===== src/rtl/svm_feature_builder.sv =====
// svm_feature_builder
// Assembles per-flow packet sizes into fixed-length feature vectors for
// svm_detection. Each packet of a flow contributes one feature. A flow that
// ends early is zero-padded. Packets that arrive after a vector is complete
// are skipped. Completed vectors wait in a small FIFO and are issued one at a
// time as single-cycle data_valid pulses.
//
// Build option: define SVM_FEATURE_SAT_EN to saturate oversize packet sizes
// to the largest feature value. Without it, oversize sizes are truncated to
// their low PARAM_WIDTH bits.
//
// Requires PARAM_COUNT >= 2 and a FIFO_DEPTH that is a power of two >= 2.

`ifndef SVM_PARAM_COUNT
`define SVM_PARAM_COUNT 4
`endif
`ifndef SVM_PARAM_WIDTH
`define SVM_PARAM_WIDTH 8
`endif

module svm_feature_builder #(
  parameter int PARAM_COUNT = `SVM_PARAM_COUNT,
  parameter int PARAM_WIDTH = `SVM_PARAM_WIDTH,
  parameter int FIFO_DEPTH  = 4
) (
  input  logic                               clk,
  input  logic                               reset,
  input  logic [15:0]                        pkt_size,
  input  logic                               pkt_valid,
  input  logic                               pkt_first,
  input  logic                               pkt_last,
  output logic                               pkt_ready,
  output logic [PARAM_WIDTH*PARAM_COUNT-1:0] x,
  output logic                               data_valid,
  input  logic                               svm_ready,
  output logic [15:0]                        abandoned_count
);

  localparam int VW = PARAM_WIDTH * PARAM_COUNT;
  localparam int IW = (PARAM_COUNT > 2) ? $clog2(PARAM_COUNT) : 1;
  localparam int AW = (FIFO_DEPTH > 2) ? $clog2(FIFO_DEPTH) : 1;
  localparam int LW = AW + 1;
  localparam logic [IW-1:0] LAST_IDX = IW'(PARAM_COUNT - 1);
  localparam logic [IW-1:0] ONE_IDX  = IW'(1);
  localparam logic [LW-1:0] FULL_LVL = LW'(FIFO_DEPTH);

  typedef enum logic [1:0] {
    IDLE    = 2'd0,
    COLLECT = 2'd1,
    PAD     = 2'd2,
    SKIP    = 2'd3
  } state_t;

  // Map a packet size onto a feature value.
  function automatic logic [PARAM_WIDTH-1:0] to_feature(input logic [15:0] size);
`ifdef SVM_FEATURE_SAT_EN
    logic [31:0] feat_max;
    feat_max = (PARAM_WIDTH >= 32) ? 32'hFFFF_FFFF : ((32'd1 << PARAM_WIDTH) - 32'd1);
    if ((PARAM_WIDTH < 16) && ({16'd0, size} > feat_max)) begin
      return '1;
    end else begin
      return PARAM_WIDTH'(size);
    end
`else
    return PARAM_WIDTH'(size);
`endif
  endfunction

  state_t              state_r;
  logic [IW-1:0]       idx_r;
  logic [VW-1:0]       asm_r;
  logic [15:0]         abandoned_r;
  logic [VW-1:0]       mem_r [FIFO_DEPTH];
  logic [AW-1:0]       wr_ptr_r;
  logic [AW-1:0]       rd_ptr_r;
  logic [LW-1:0]       level_r;
  logic [VW-1:0]       x_r;
  logic                dv_r;

  logic                fifo_full_s;
  logic                accept_s;
  logic                push_s;
  logic                pop_s;
  logic [PARAM_WIDTH-1:0] feat_s;
  logic [VW-1:0]       push_vec_s;

  assign fifo_full_s     = (level_r == FULL_LVL);
  assign pkt_ready       = !fifo_full_s && (state_r != PAD);
  assign accept_s        = pkt_valid && pkt_ready;
  assign pop_s           = (level_r != {LW{1'b0}}) && svm_ready && !dv_r;
  assign x               = x_r;
  assign data_valid      = dv_r;
  assign abandoned_count = abandoned_r;

  // Decide whether the current slot completes a vector and form that vector.
  always_comb begin
    feat_s     = to_feature(pkt_size);
    push_s     = 1'b0;
    push_vec_s = asm_r;
    case (state_r)
      COLLECT: begin
        push_s = accept_s && !pkt_first && (idx_r == LAST_IDX);
        push_vec_s[int'(idx_r)*PARAM_WIDTH +: PARAM_WIDTH] = feat_s;
      end
      PAD: begin
        push_s = !fifo_full_s && (idx_r == LAST_IDX);
        push_vec_s[int'(idx_r)*PARAM_WIDTH +: PARAM_WIDTH] = {PARAM_WIDTH{1'b0}};
      end
      default: begin
        push_s = 1'b0;
      end
    endcase
  end

  // Flow-tracking FSM: assembles features, pads short flows, skips tails.
  always_ff @(posedge clk) begin
    if (reset) begin
      state_r     <= IDLE;
      idx_r       <= {IW{1'b0}};
      asm_r       <= {VW{1'b0}};
      abandoned_r <= 16'd0;
    end else begin
      case (state_r)
        IDLE: begin
          if (accept_s && pkt_first) begin
            asm_r[PARAM_WIDTH-1:0] <= feat_s;
            idx_r   <= ONE_IDX;
            state_r <= pkt_last ? PAD : COLLECT;
          end
        end
        COLLECT: begin
          if (accept_s) begin
            if (pkt_first) begin
              // A new flow overtakes an unfinished one.
              if (abandoned_r != 16'hFFFF) begin
                abandoned_r <= abandoned_r + 16'd1;
              end
              asm_r[PARAM_WIDTH-1:0] <= feat_s;
              idx_r   <= ONE_IDX;
              state_r <= pkt_last ? PAD : COLLECT;
            end else begin
              asm_r <= push_vec_s;
              if (idx_r == LAST_IDX) begin
                idx_r   <= {IW{1'b0}};
                state_r <= pkt_last ? IDLE : SKIP;
              end else begin
                idx_r   <= idx_r + ONE_IDX;
                state_r <= pkt_last ? PAD : COLLECT;
              end
            end
          end
        end
        SKIP: begin
          if (accept_s) begin
            if (pkt_first) begin
              asm_r[PARAM_WIDTH-1:0] <= feat_s;
              idx_r   <= ONE_IDX;
              state_r <= pkt_last ? PAD : COLLECT;
            end else if (pkt_last) begin
              state_r <= IDLE;
            end
          end
        end
        PAD: begin
          // Padding stalls while the FIFO is full so the final push never overflows.
          if (!fifo_full_s) begin
            asm_r <= push_vec_s;
            if (idx_r == LAST_IDX) begin
              idx_r   <= {IW{1'b0}};
              state_r <= IDLE;
            end else begin
              idx_r <= idx_r + ONE_IDX;
            end
          end
        end
        default: begin
          state_r <= IDLE;
          idx_r   <= {IW{1'b0}};
        end
      endcase
    end
  end

  // FIFO storage write port; contents are don't-care while the level is zero.
  always_ff @(posedge clk) begin
    if (push_s) begin
      mem_r[wr_ptr_r] <= push_vec_s;
    end
  end

  // FIFO pointers, occupancy and the single-cycle issue of the head vector.
  always_ff @(posedge clk) begin
    if (reset) begin
      wr_ptr_r <= {AW{1'b0}};
      rd_ptr_r <= {AW{1'b0}};
      level_r  <= {LW{1'b0}};
      x_r      <= {VW{1'b0}};
      dv_r     <= 1'b0;
    end else begin
      if (push_s) begin
        wr_ptr_r <= wr_ptr_r + {{(AW-1){1'b0}}, 1'b1};
      end
      if (pop_s) begin
        x_r      <= mem_r[rd_ptr_r];
        rd_ptr_r <= rd_ptr_r + {{(AW-1){1'b0}}, 1'b1};
      end
      dv_r <= pop_s;
      case ({push_s, pop_s})
        2'b10:   level_r <= level_r + {{(LW-1){1'b0}}, 1'b1};
        2'b01:   level_r <= level_r - {{(LW-1){1'b0}}, 1'b1};
        default: level_r <= level_r;
      endcase
    end
  end

endmodule

===== config.mk =====
export PLATFORM = asap7
export DESIGN_NAME = svm_feature_builder
export DESIGN_NICKNAME = d
export VERILOG_FILES = /design/src/rtl/svm_feature_builder.sv
export SDC_FILE = /design/constraint.sdc
export NUM_CORES = 1
export LEC_CHECK = 0
export BUFFER_PORTS_ARGS = -buffer_cell BUFx2_ASAP7_75t_R
export CORE_MARGIN = 1
export CORE_UTILIZATION = 45
export CORNER = WC
export CTS_CLUSTER_SIZE = 24
export DETAILED_ROUTE_END_ITERATION = 8
export GPL_ROUTABILITY_DRIVEN = 0
export PLACE_DENSITY = 0.72
export SETUP_SLACK_MARGIN = 2.0
export SLEW_MARGIN = 20
export SYNTH_ARGS = -nofsm -noshare
export SYNTH_HDL_FRONTEND = slang
export SYNTH_SLANG_ARGS = --single-unit

===== constraint.sdc =====
# times in ps, capacitances in fF
create_clock -name clk -period 520 [get_ports clk]
set_input_delay 104 -clock clk [delete_from_list [all_inputs] [get_ports clk]]
set_output_delay 104 -clock clk [all_outputs]
set_load 2 [all_outputs]

==> impl_results.md, run 1 <==
- Reg clk slew, reported paths: 23 ps
- Status: completed
- Leakage: 2120 nW
- Die width: 20.5 µm
- Hold wc startpoint: reset
- RSZ-0062 raised after global routing: false
- Post-route antenna net violation count: 0
- Post-synth top cells: 252 x NAND2x1, 220 x DFFHQNx1, 180 x OA21x2
- Slew Limit Fails: 0
- Max cap viols: 0
- Worst clock skew: 10.6 ps
- Synth cell types: 32
- Yosys warnings: 1
- Share of the synthesized area in the top cell type: 41.5%
- Top Ports: 72
- Count leader, synth: NAND2x1
- Core Box Area: 339 µm²
- Routed WL: 2.91 mm
- Hold path depth: 2
- Main flop type after synthesis: DFFHQNx1
- Fin crit share: 96.9%
- DRC viols: 0
- Worst-Margin Slew: 209 ps
- CTS root buffer: BUFx4
- Fmax: 1.98 GHz
- Clock Path Buffers: 3
- Share of layout cells above drive strength 1: 38.6%
- Reg2Reg Depth: 7
- Cell taking the most area after synthesis: DFFHQNx1
- Worst r2r src: state_r[1]
- H-Tree Depth: 1
- Num CTS Buffers: 26
- Drt first-iter violations: 252
- DP HPWL: 1.89 mm
- Post-route total power: 0.960 mW
- Post-route setup TNS: 0 ps
- Top post-synthesis cells by area: DFFHQNx1 41%, NAND2x1 14%, OA21x2 12%
- All-Layer GR Usage: 8.15%
- Buffers on Ports: 63
- Max IR drop VDD: 2.22 mV
- Syn nets: 1,257
- Seq cells post-synth: 220
- Startpoint Class: flop
- Vias in the first global route: 9,211
- First-pass GRT wire length: 4.63 mm
- Min-Delay Path Class: input pin to flop
- Synthesized area per cell: 0.125 µm²
- Critical Path RT: 637 ps
- Gr ovfl total: 0
- Power Density: 5840 nW/µm²
- Hold endpoint: asm_r[6]
- Worst relative slew slack: 34.8%
- Critical path type: flop to flop
- Final setup vio count: 0
- FF-to-FF setup slack: 16 ps
- Largest net degree at the start of global routing: 56
- FP Rows: 68
- Drt pass-1 iters: 4
- RR Endpoint: mem_r[0][29]
- Synth Cell Area: 155 µm²
- Die area: 422 µm²
- Seq/Total Area, Yosys: 41.5%
- Die H: 20.5 µm
- Final hold vios: 0
- DR WL/cell: 2.07 µm
- Post-Synthesis Cells: 1,235
- Vias: 10,300
- Crit path DAT: 621 ps
- Crit Path Max Fanout: 17
- Crit. End Element: flop
- CTS tree: done
- Final #Nets: 1,272
- Worst-Skew Late Latency: 142 ps
- Antenna cell count: 0
- Clock sink count: 220
- Fin crit period: 504 ps
- P&R area growth vs syn: 6.19%
- Initial Utilization: 45.6%
- CTS Hold Buffers Added: 0
- Vias per cell: 7.32
- Ys async rst share: 0%
==> stage by stage <==
step                      hold slack [ps]  setup slack (ps)  cell area (µm²)  cells  utilization [%]
after global routing                 5.74              3.56              164   1406             48.5
after detailed placement             96.9              23.7              157   1353             46.3
after floorplan                      95.2              67.5              155   1235                -
final                                12.7              16.2              164   1406             48.5
after CTS                            10.2              2.79              164   1402             48.4
after global placement               97.3              23.5              157   1353             46.3
==> state kept, by name, summed over array words and instances (netlist names) <==
signal,count
abandoned_count,16
rd_ptr_r,2
asm_r,32
wr_ptr_r,2
level_r,3
state_r,2
idx_r,2
data_valid,1
x,32
mem_r,128
==> cell type report <==
cell class	count	area (µm²)
fill	1733	175
sequential	220	64.2
inverter	149	6.58
multi-input combinational	747	74.3
clock buffer	48	6.82
timing repair buffer	106	8.47
tap	136	3.97
==> worst max-delay path, stage by stage (launching register included) <==
cell	delay [ps]
DFFHQNx1	85
BUFx2	41
XOR2x2	52
NAND2x1	31
OR5x1	126
BUFx5	80
NAND2x1	25
OA21x2	34
==> power breakdown <==
group	switching, mW	internal, mW	leakage (nW)
combinational	0.0779	0.0857	1340
clock	0.137	0.187	123
sequential	0.0253	0.445	662
total	0.240	0.718	2120
==> worst max-delay path by stage <==
stage	from	endpoint	slack, ps	cells past startpoint
after CTS	state_r[1]	pkt_ready	3	5
final	state_r[1]	mem_r[0][29]	16	7
after floorplan	level_r[0]	mem_r[0][10]	68	8
after global placement	pkt_first	mem_r[0][21]	23	7
after detailed placement	pkt_first	mem_r[0][25]	24	7
after global routing	state_r[1]	pkt_ready	4	5
==> cells by family after synthesis <==
kind of cell	share of synthesized area [%]
simple gates	22.1
xor+xnor	1.04
flops	41.5
compound gates	24.8
buf+inv	10.6
==> timing repair <==
action                                 4_1_cts  5_1_grt
setup endpoints to repair                    1        1
endpoints found under the hold margin        0        0
setup buffers                                1        4
resized for setup                            4        0
pin swaps                                    0        1
==> routing by layer <==
metal	vias to the layer above	global-route usage [%]	wire (µm)
M1	4132	-	-
M2	5659	20.4	1240
M3	426	16.3	1400
M4	69	1.54	219
M5	0	1.25	49
M6	0	0	0
M7	-	0	0
==> cell usage in the layout (no fill, tap or decap) <==
| cell | instances |
|---|---|
| OA21x2 | 180 |
| BUFx4f | 7 |
| AND5x1 | 2 |
| BUFx10 | 4 |
| OR2x2 | 9 |
| AND4x1 | 19 |
| AO31x2 | 1 |
| XOR2x2 | 1 |
| AND2x2 | 40 |
| AOI221x1 | 1 |
| NOR2x1 | 8 |
| BUFx8 | 24 |
| BUFx4 | 3 |
| OAI21x1 | 7 |
| BUFx5 | 4 |
| OA31x2 | 1 |
| AO22x1 | 1 |
| DFFHQNx1 | 219 |
| AND3x1 | 15 |
| AOI21x1 | 10 |
| BUFx3 | 6 |
| OR5x1 | 8 |
| BUFx6f | 6 |
| NAND2x2 | 2 |
| AO32x1 | 36 |
| OA211x2 | 88 |
| INVx3 | 1 |
| BUFx2 | 100 |
| OR3x1 | 15 |
| DFFHQNx3 | 1 |
| AOI22x1 | 2 |
| OR4x1 | 13 |
| NAND2x1 | 250 |
| NOR3x1 | 1 |
| INVx2 | 2 |
| AO21x1 | 27 |
| AO21x2 | 1 |
| INVx1 | 146 |
| XNOR2x2 | 9 |
No activity file was read; power rests on OpenSTA's default activity.
==> run 2, diff against run 1 <==
--- a/config.mk
+++ b/config.mk
@@ -7,12 +7,13 @@
 export LEC_CHECK = 0
 export BUFFER_PORTS_ARGS = -buffer_cell BUFx2_ASAP7_75t_R
 export CORE_MARGIN = 1
-export CORE_UTILIZATION = 45
+export CORE_UTILIZATION = 42
 export CORNER = WC
 export CTS_CLUSTER_SIZE = 24
 export DETAILED_ROUTE_END_ITERATION = 8
 export GPL_ROUTABILITY_DRIVEN = 0
-export PLACE_DENSITY = 0.72
+export PLACE_DENSITY = 0.69
+export RECOVER_POWER = 25
 export SETUP_SLACK_MARGIN = 2.0
 export SLEW_MARGIN = 20
 export SYNTH_ARGS = -nofsm -noshare
==> run 2 against run 1 <==
  * Maximum frequency shrank 1.0%
  * Clock power hardly changed
  * Setup slack got worse by 5.2 ps
  * Total power increased by 0.20%
  * Largest cell class unchanged
  * Clock-buffer cell count decreased by 4
  * Global-route usage down 0.45 points
  * Critical endpoint is now mem_r[3][16]
  * Cell count is 0.14% higher
==> impl_results.md, run 2 (synthesized netlist as in run 1, its figures left out) <==
- Status: completed (unchanged)
- Antenna cell count: 0 (unchanged)
- Die area: 449 µm² (was 422 µm²)
- RR Endpoint: mem_r[3][16] (was mem_r[0][29])
- Routed WL: 2.93 mm (was 2.91 mm)
- Hold endpoint: asm_r[6] (unchanged)
- Final Util: 45.5% (was 48.5%)
- Initial Utilization: 42.7% (was 45.6%)
- Max cap viols: 0 (unchanged)
- Most used cell, CP: NAND2x1 (unchanged)
- All-Layer GR Usage: 7.70% (was 8.15%)
- Worst-Margin Slew: 218 ps (was 209 ps)
- Clock Path Buffers: 3 (unchanged)
- Placed cells: 1,351 (was 1,353)
- Buffers on Ports: 63 (unchanged)
- Final setup vio count: 0 (unchanged)
- CP Cell Sequence: BUFx2 -> XOR2x2 -> NAND2x1 -> OR5x1 -> BUFx6f -> NAND2x1 -> OA21x2 (was BUFx2 -> XOR2x2 -> NAND2x1 -> OR5x1 -> BUFx5 -> NAND2x1 -> OA21x2)
- DP HPWL: 1.92 mm (was 1.89 mm)
- Final #Nets: 1,276 (was 1,272)
- Vias in the first global route: 9,214 (was 9,211)
- Critical Path RT: 635 ps (was 637 ps)
- FF-to-FF setup slack: 11 ps (was 16 ps)
- Vias per cell: 7.33 (was 7.32)
- Leakage: 2140 nW (was 2120 nW)
- DRC viols: 0 (unchanged)
- Final hold vios: 0 (unchanged)
- Worst clock skew: 15.9 ps (was 10.6 ps)
- M2 wire length: 1.27 mm (was 1.24 mm)
- Post-route setup slack: 11.0 ps (was 16.2 ps)
- Top reg by flops: mem_r (unchanged)
- Crit. End Element: flop (unchanged)
- M4 WL: 267 µm (was 219 µm)
- First-pass GRT wire length: 4.64 mm (was 4.63 mm)
- Share of layout cells above drive strength 1: 38.6% (about the same)
- Reg2Reg Depth: 7 (unchanged)
- Hold path depth: 2 (unchanged)
- Post-route setup TNS: 0 ps (unchanged)
- CP max stage delay: 88 ps (was 126 ps)
- Cell area after placement: 157 µm² (about the same)
- CTS tree: done (unchanged)
- Cell family with most CP delay: simple AND/OR/NAND/NOR gates (unchanged)
- Max IR drop VDD: 1.62 mV (was 2.22 mV)
- Drt first-iter violations: 195 (was 252)
- Post-route antenna net violation count: 0 (unchanged)
- H-Tree Depth: 1 (unchanged)
- Gr ovfl total: 0 (unchanged)
- Slew Limit Fails: 0 (unchanged)
- Setup WS pre-CTS: 37.0 ps (was 23.7 ps)
- Core Box Area: 362 µm² (was 339 µm²)
- Final instance area: 165 µm² (was 164 µm²)
- Clock sink count: 220 (unchanged)
- Reg clk slew, reported paths: 25 ps (was 23 ps)
- Number of flip-flops in the largest register: 128 (unchanged)
- Fmax: 1.96 GHz (was 1.98 GHz)
- Worst-Skew Late Latency: 146 ps (was 142 ps)
- Startpoint Class: flop (unchanged)
- Buf/Inv on CP: 2 (unchanged)
- CTS Hold Buffers Added: 0 (unchanged)
- Largest net degree at the start of global routing: 79 (was 56)
- RSZ-0062 raised after global routing: false (unchanged)
- Die width: 21.2 µm (was 20.5 µm)
- Critical path type: flop to flop (unchanged)
- Die H: 21.2 µm (was 20.5 µm)
- Vias: 10,300 (about the same)
- Num CTS Buffers: 28 (was 26)
- Drt pass-1 iters: 4 (unchanged)
- Worst r2r src: state_r[1] (unchanged)
- Crit path DAT: 624 ps (was 621 ps)
- Non-Filler Instances: 1,408 (was 1,406)
- Power Density: 5840 nW/µm² (about the same)
- DR WL/cell: 2.08 µm (was 2.07 µm)
- Top Ports: 72 (unchanged)
- Fin crit share: 97.9% (was 96.9%)
- Min-Delay Path Class: input pin to flop (unchanged)
- P&R area growth vs syn: 6.46% (was 6.19%)
- Crit path max-delay cell type: OR5x1 (unchanged)
- WL M3: 1.34 mm (was 1.40 mm)
- Crit. Startpoint: state_r[1] (unchanged)
- FP Rows: 70 (was 68)
- Leading cell type in the layout, fill and taps excluded: NAND2x1 (unchanged)
- Hold wc startpoint: reset (unchanged)
- Most frequent cells in the layout: 251 x NAND2x1, 219 x DFFHQNx1, 180 x OA21x2 (was 250 x NAND2x1, 219 x DFFHQNx1, 180 x OA21x2)
- Crit Path Max Fanout: 43 (was 17)
- CTS root buffer: BUFx4 (unchanged)
- Fin crit period: 509 ps (was 504 ps)
- Worst relative slew slack: 31.8% (was 34.8%)
## run 2: cell count changes in the layout (fill, tap and decap cells not counted)
cell,previous run,this run
BUFx8,24,26
NAND2x1,250,251
OR5x1,8,7
BUFx5,4,1
OR5x2,0,1
BUFx6f,6,11
BUFx4f,7,8
INVx1,146,145
BUFx2,100,93
INVx2,2,3
NAND2x2,2,1
## run 2: timing repair
| item | 4_1_cts | 5_1_grt |
|---|---|---|
| setup buffers | 3 | 10 |
| pin swaps | 0 | 1 |
| gates resized for setup | 8 | 7 |
| setup endpoints to repair | 1 | 47 |
## run 2: how the worst max path moves through the flow
stage | end | slack [ps] | cells past startpoint
3_5_place_dp | mem_r[2][24] | 37 | 7
4_1_cts | mem_r[3][20] | 2 | 7
5_1_grt | pkt_ready | 2 | 4
3_3_place_gp | mem_r[3][29] | 42 | 7
6_report | mem_r[3][16] | 11 | 7
2_1_floorplan | mem_r[0][10] | 68 | 8
## run 2: stage by stage
step	power, mW	hold slack [ps]
after floorplan	0.635	95.2
after global placement	0.643	97.6
after detailed placement	0.645	97.1
after CTS	0.964	10.0
after global routing	0.991	7.19
final	0.962	12.3
## run 2: routing by layer
layer  vias up  part of all wire [%]  global-route usage [%]
M4          73                   9.1                    1.96
M2        5650                    43                    19.6
M6           0                     0                       0
M7           -                     0                       0
M3         467                    46                    14.7
M5           0                   1.9                    1.15
M1        4134                     -                       -
## run 2: layout make-up
class	instances	area (µm²)
inverter	149	6.59
tap	140	4.08
clock buffer	44	6.74
fill	1797	198
timing repair buffer	108	8.89
sequential	220	64.2
multi-input combinational	747	74.3
## run 2: power by group
group          leakage, nW  internal, mW  switching, mW
logic                 1350        0.0870         0.0773
registers              662         0.445         0.0257
clock network          124         0.189          0.136
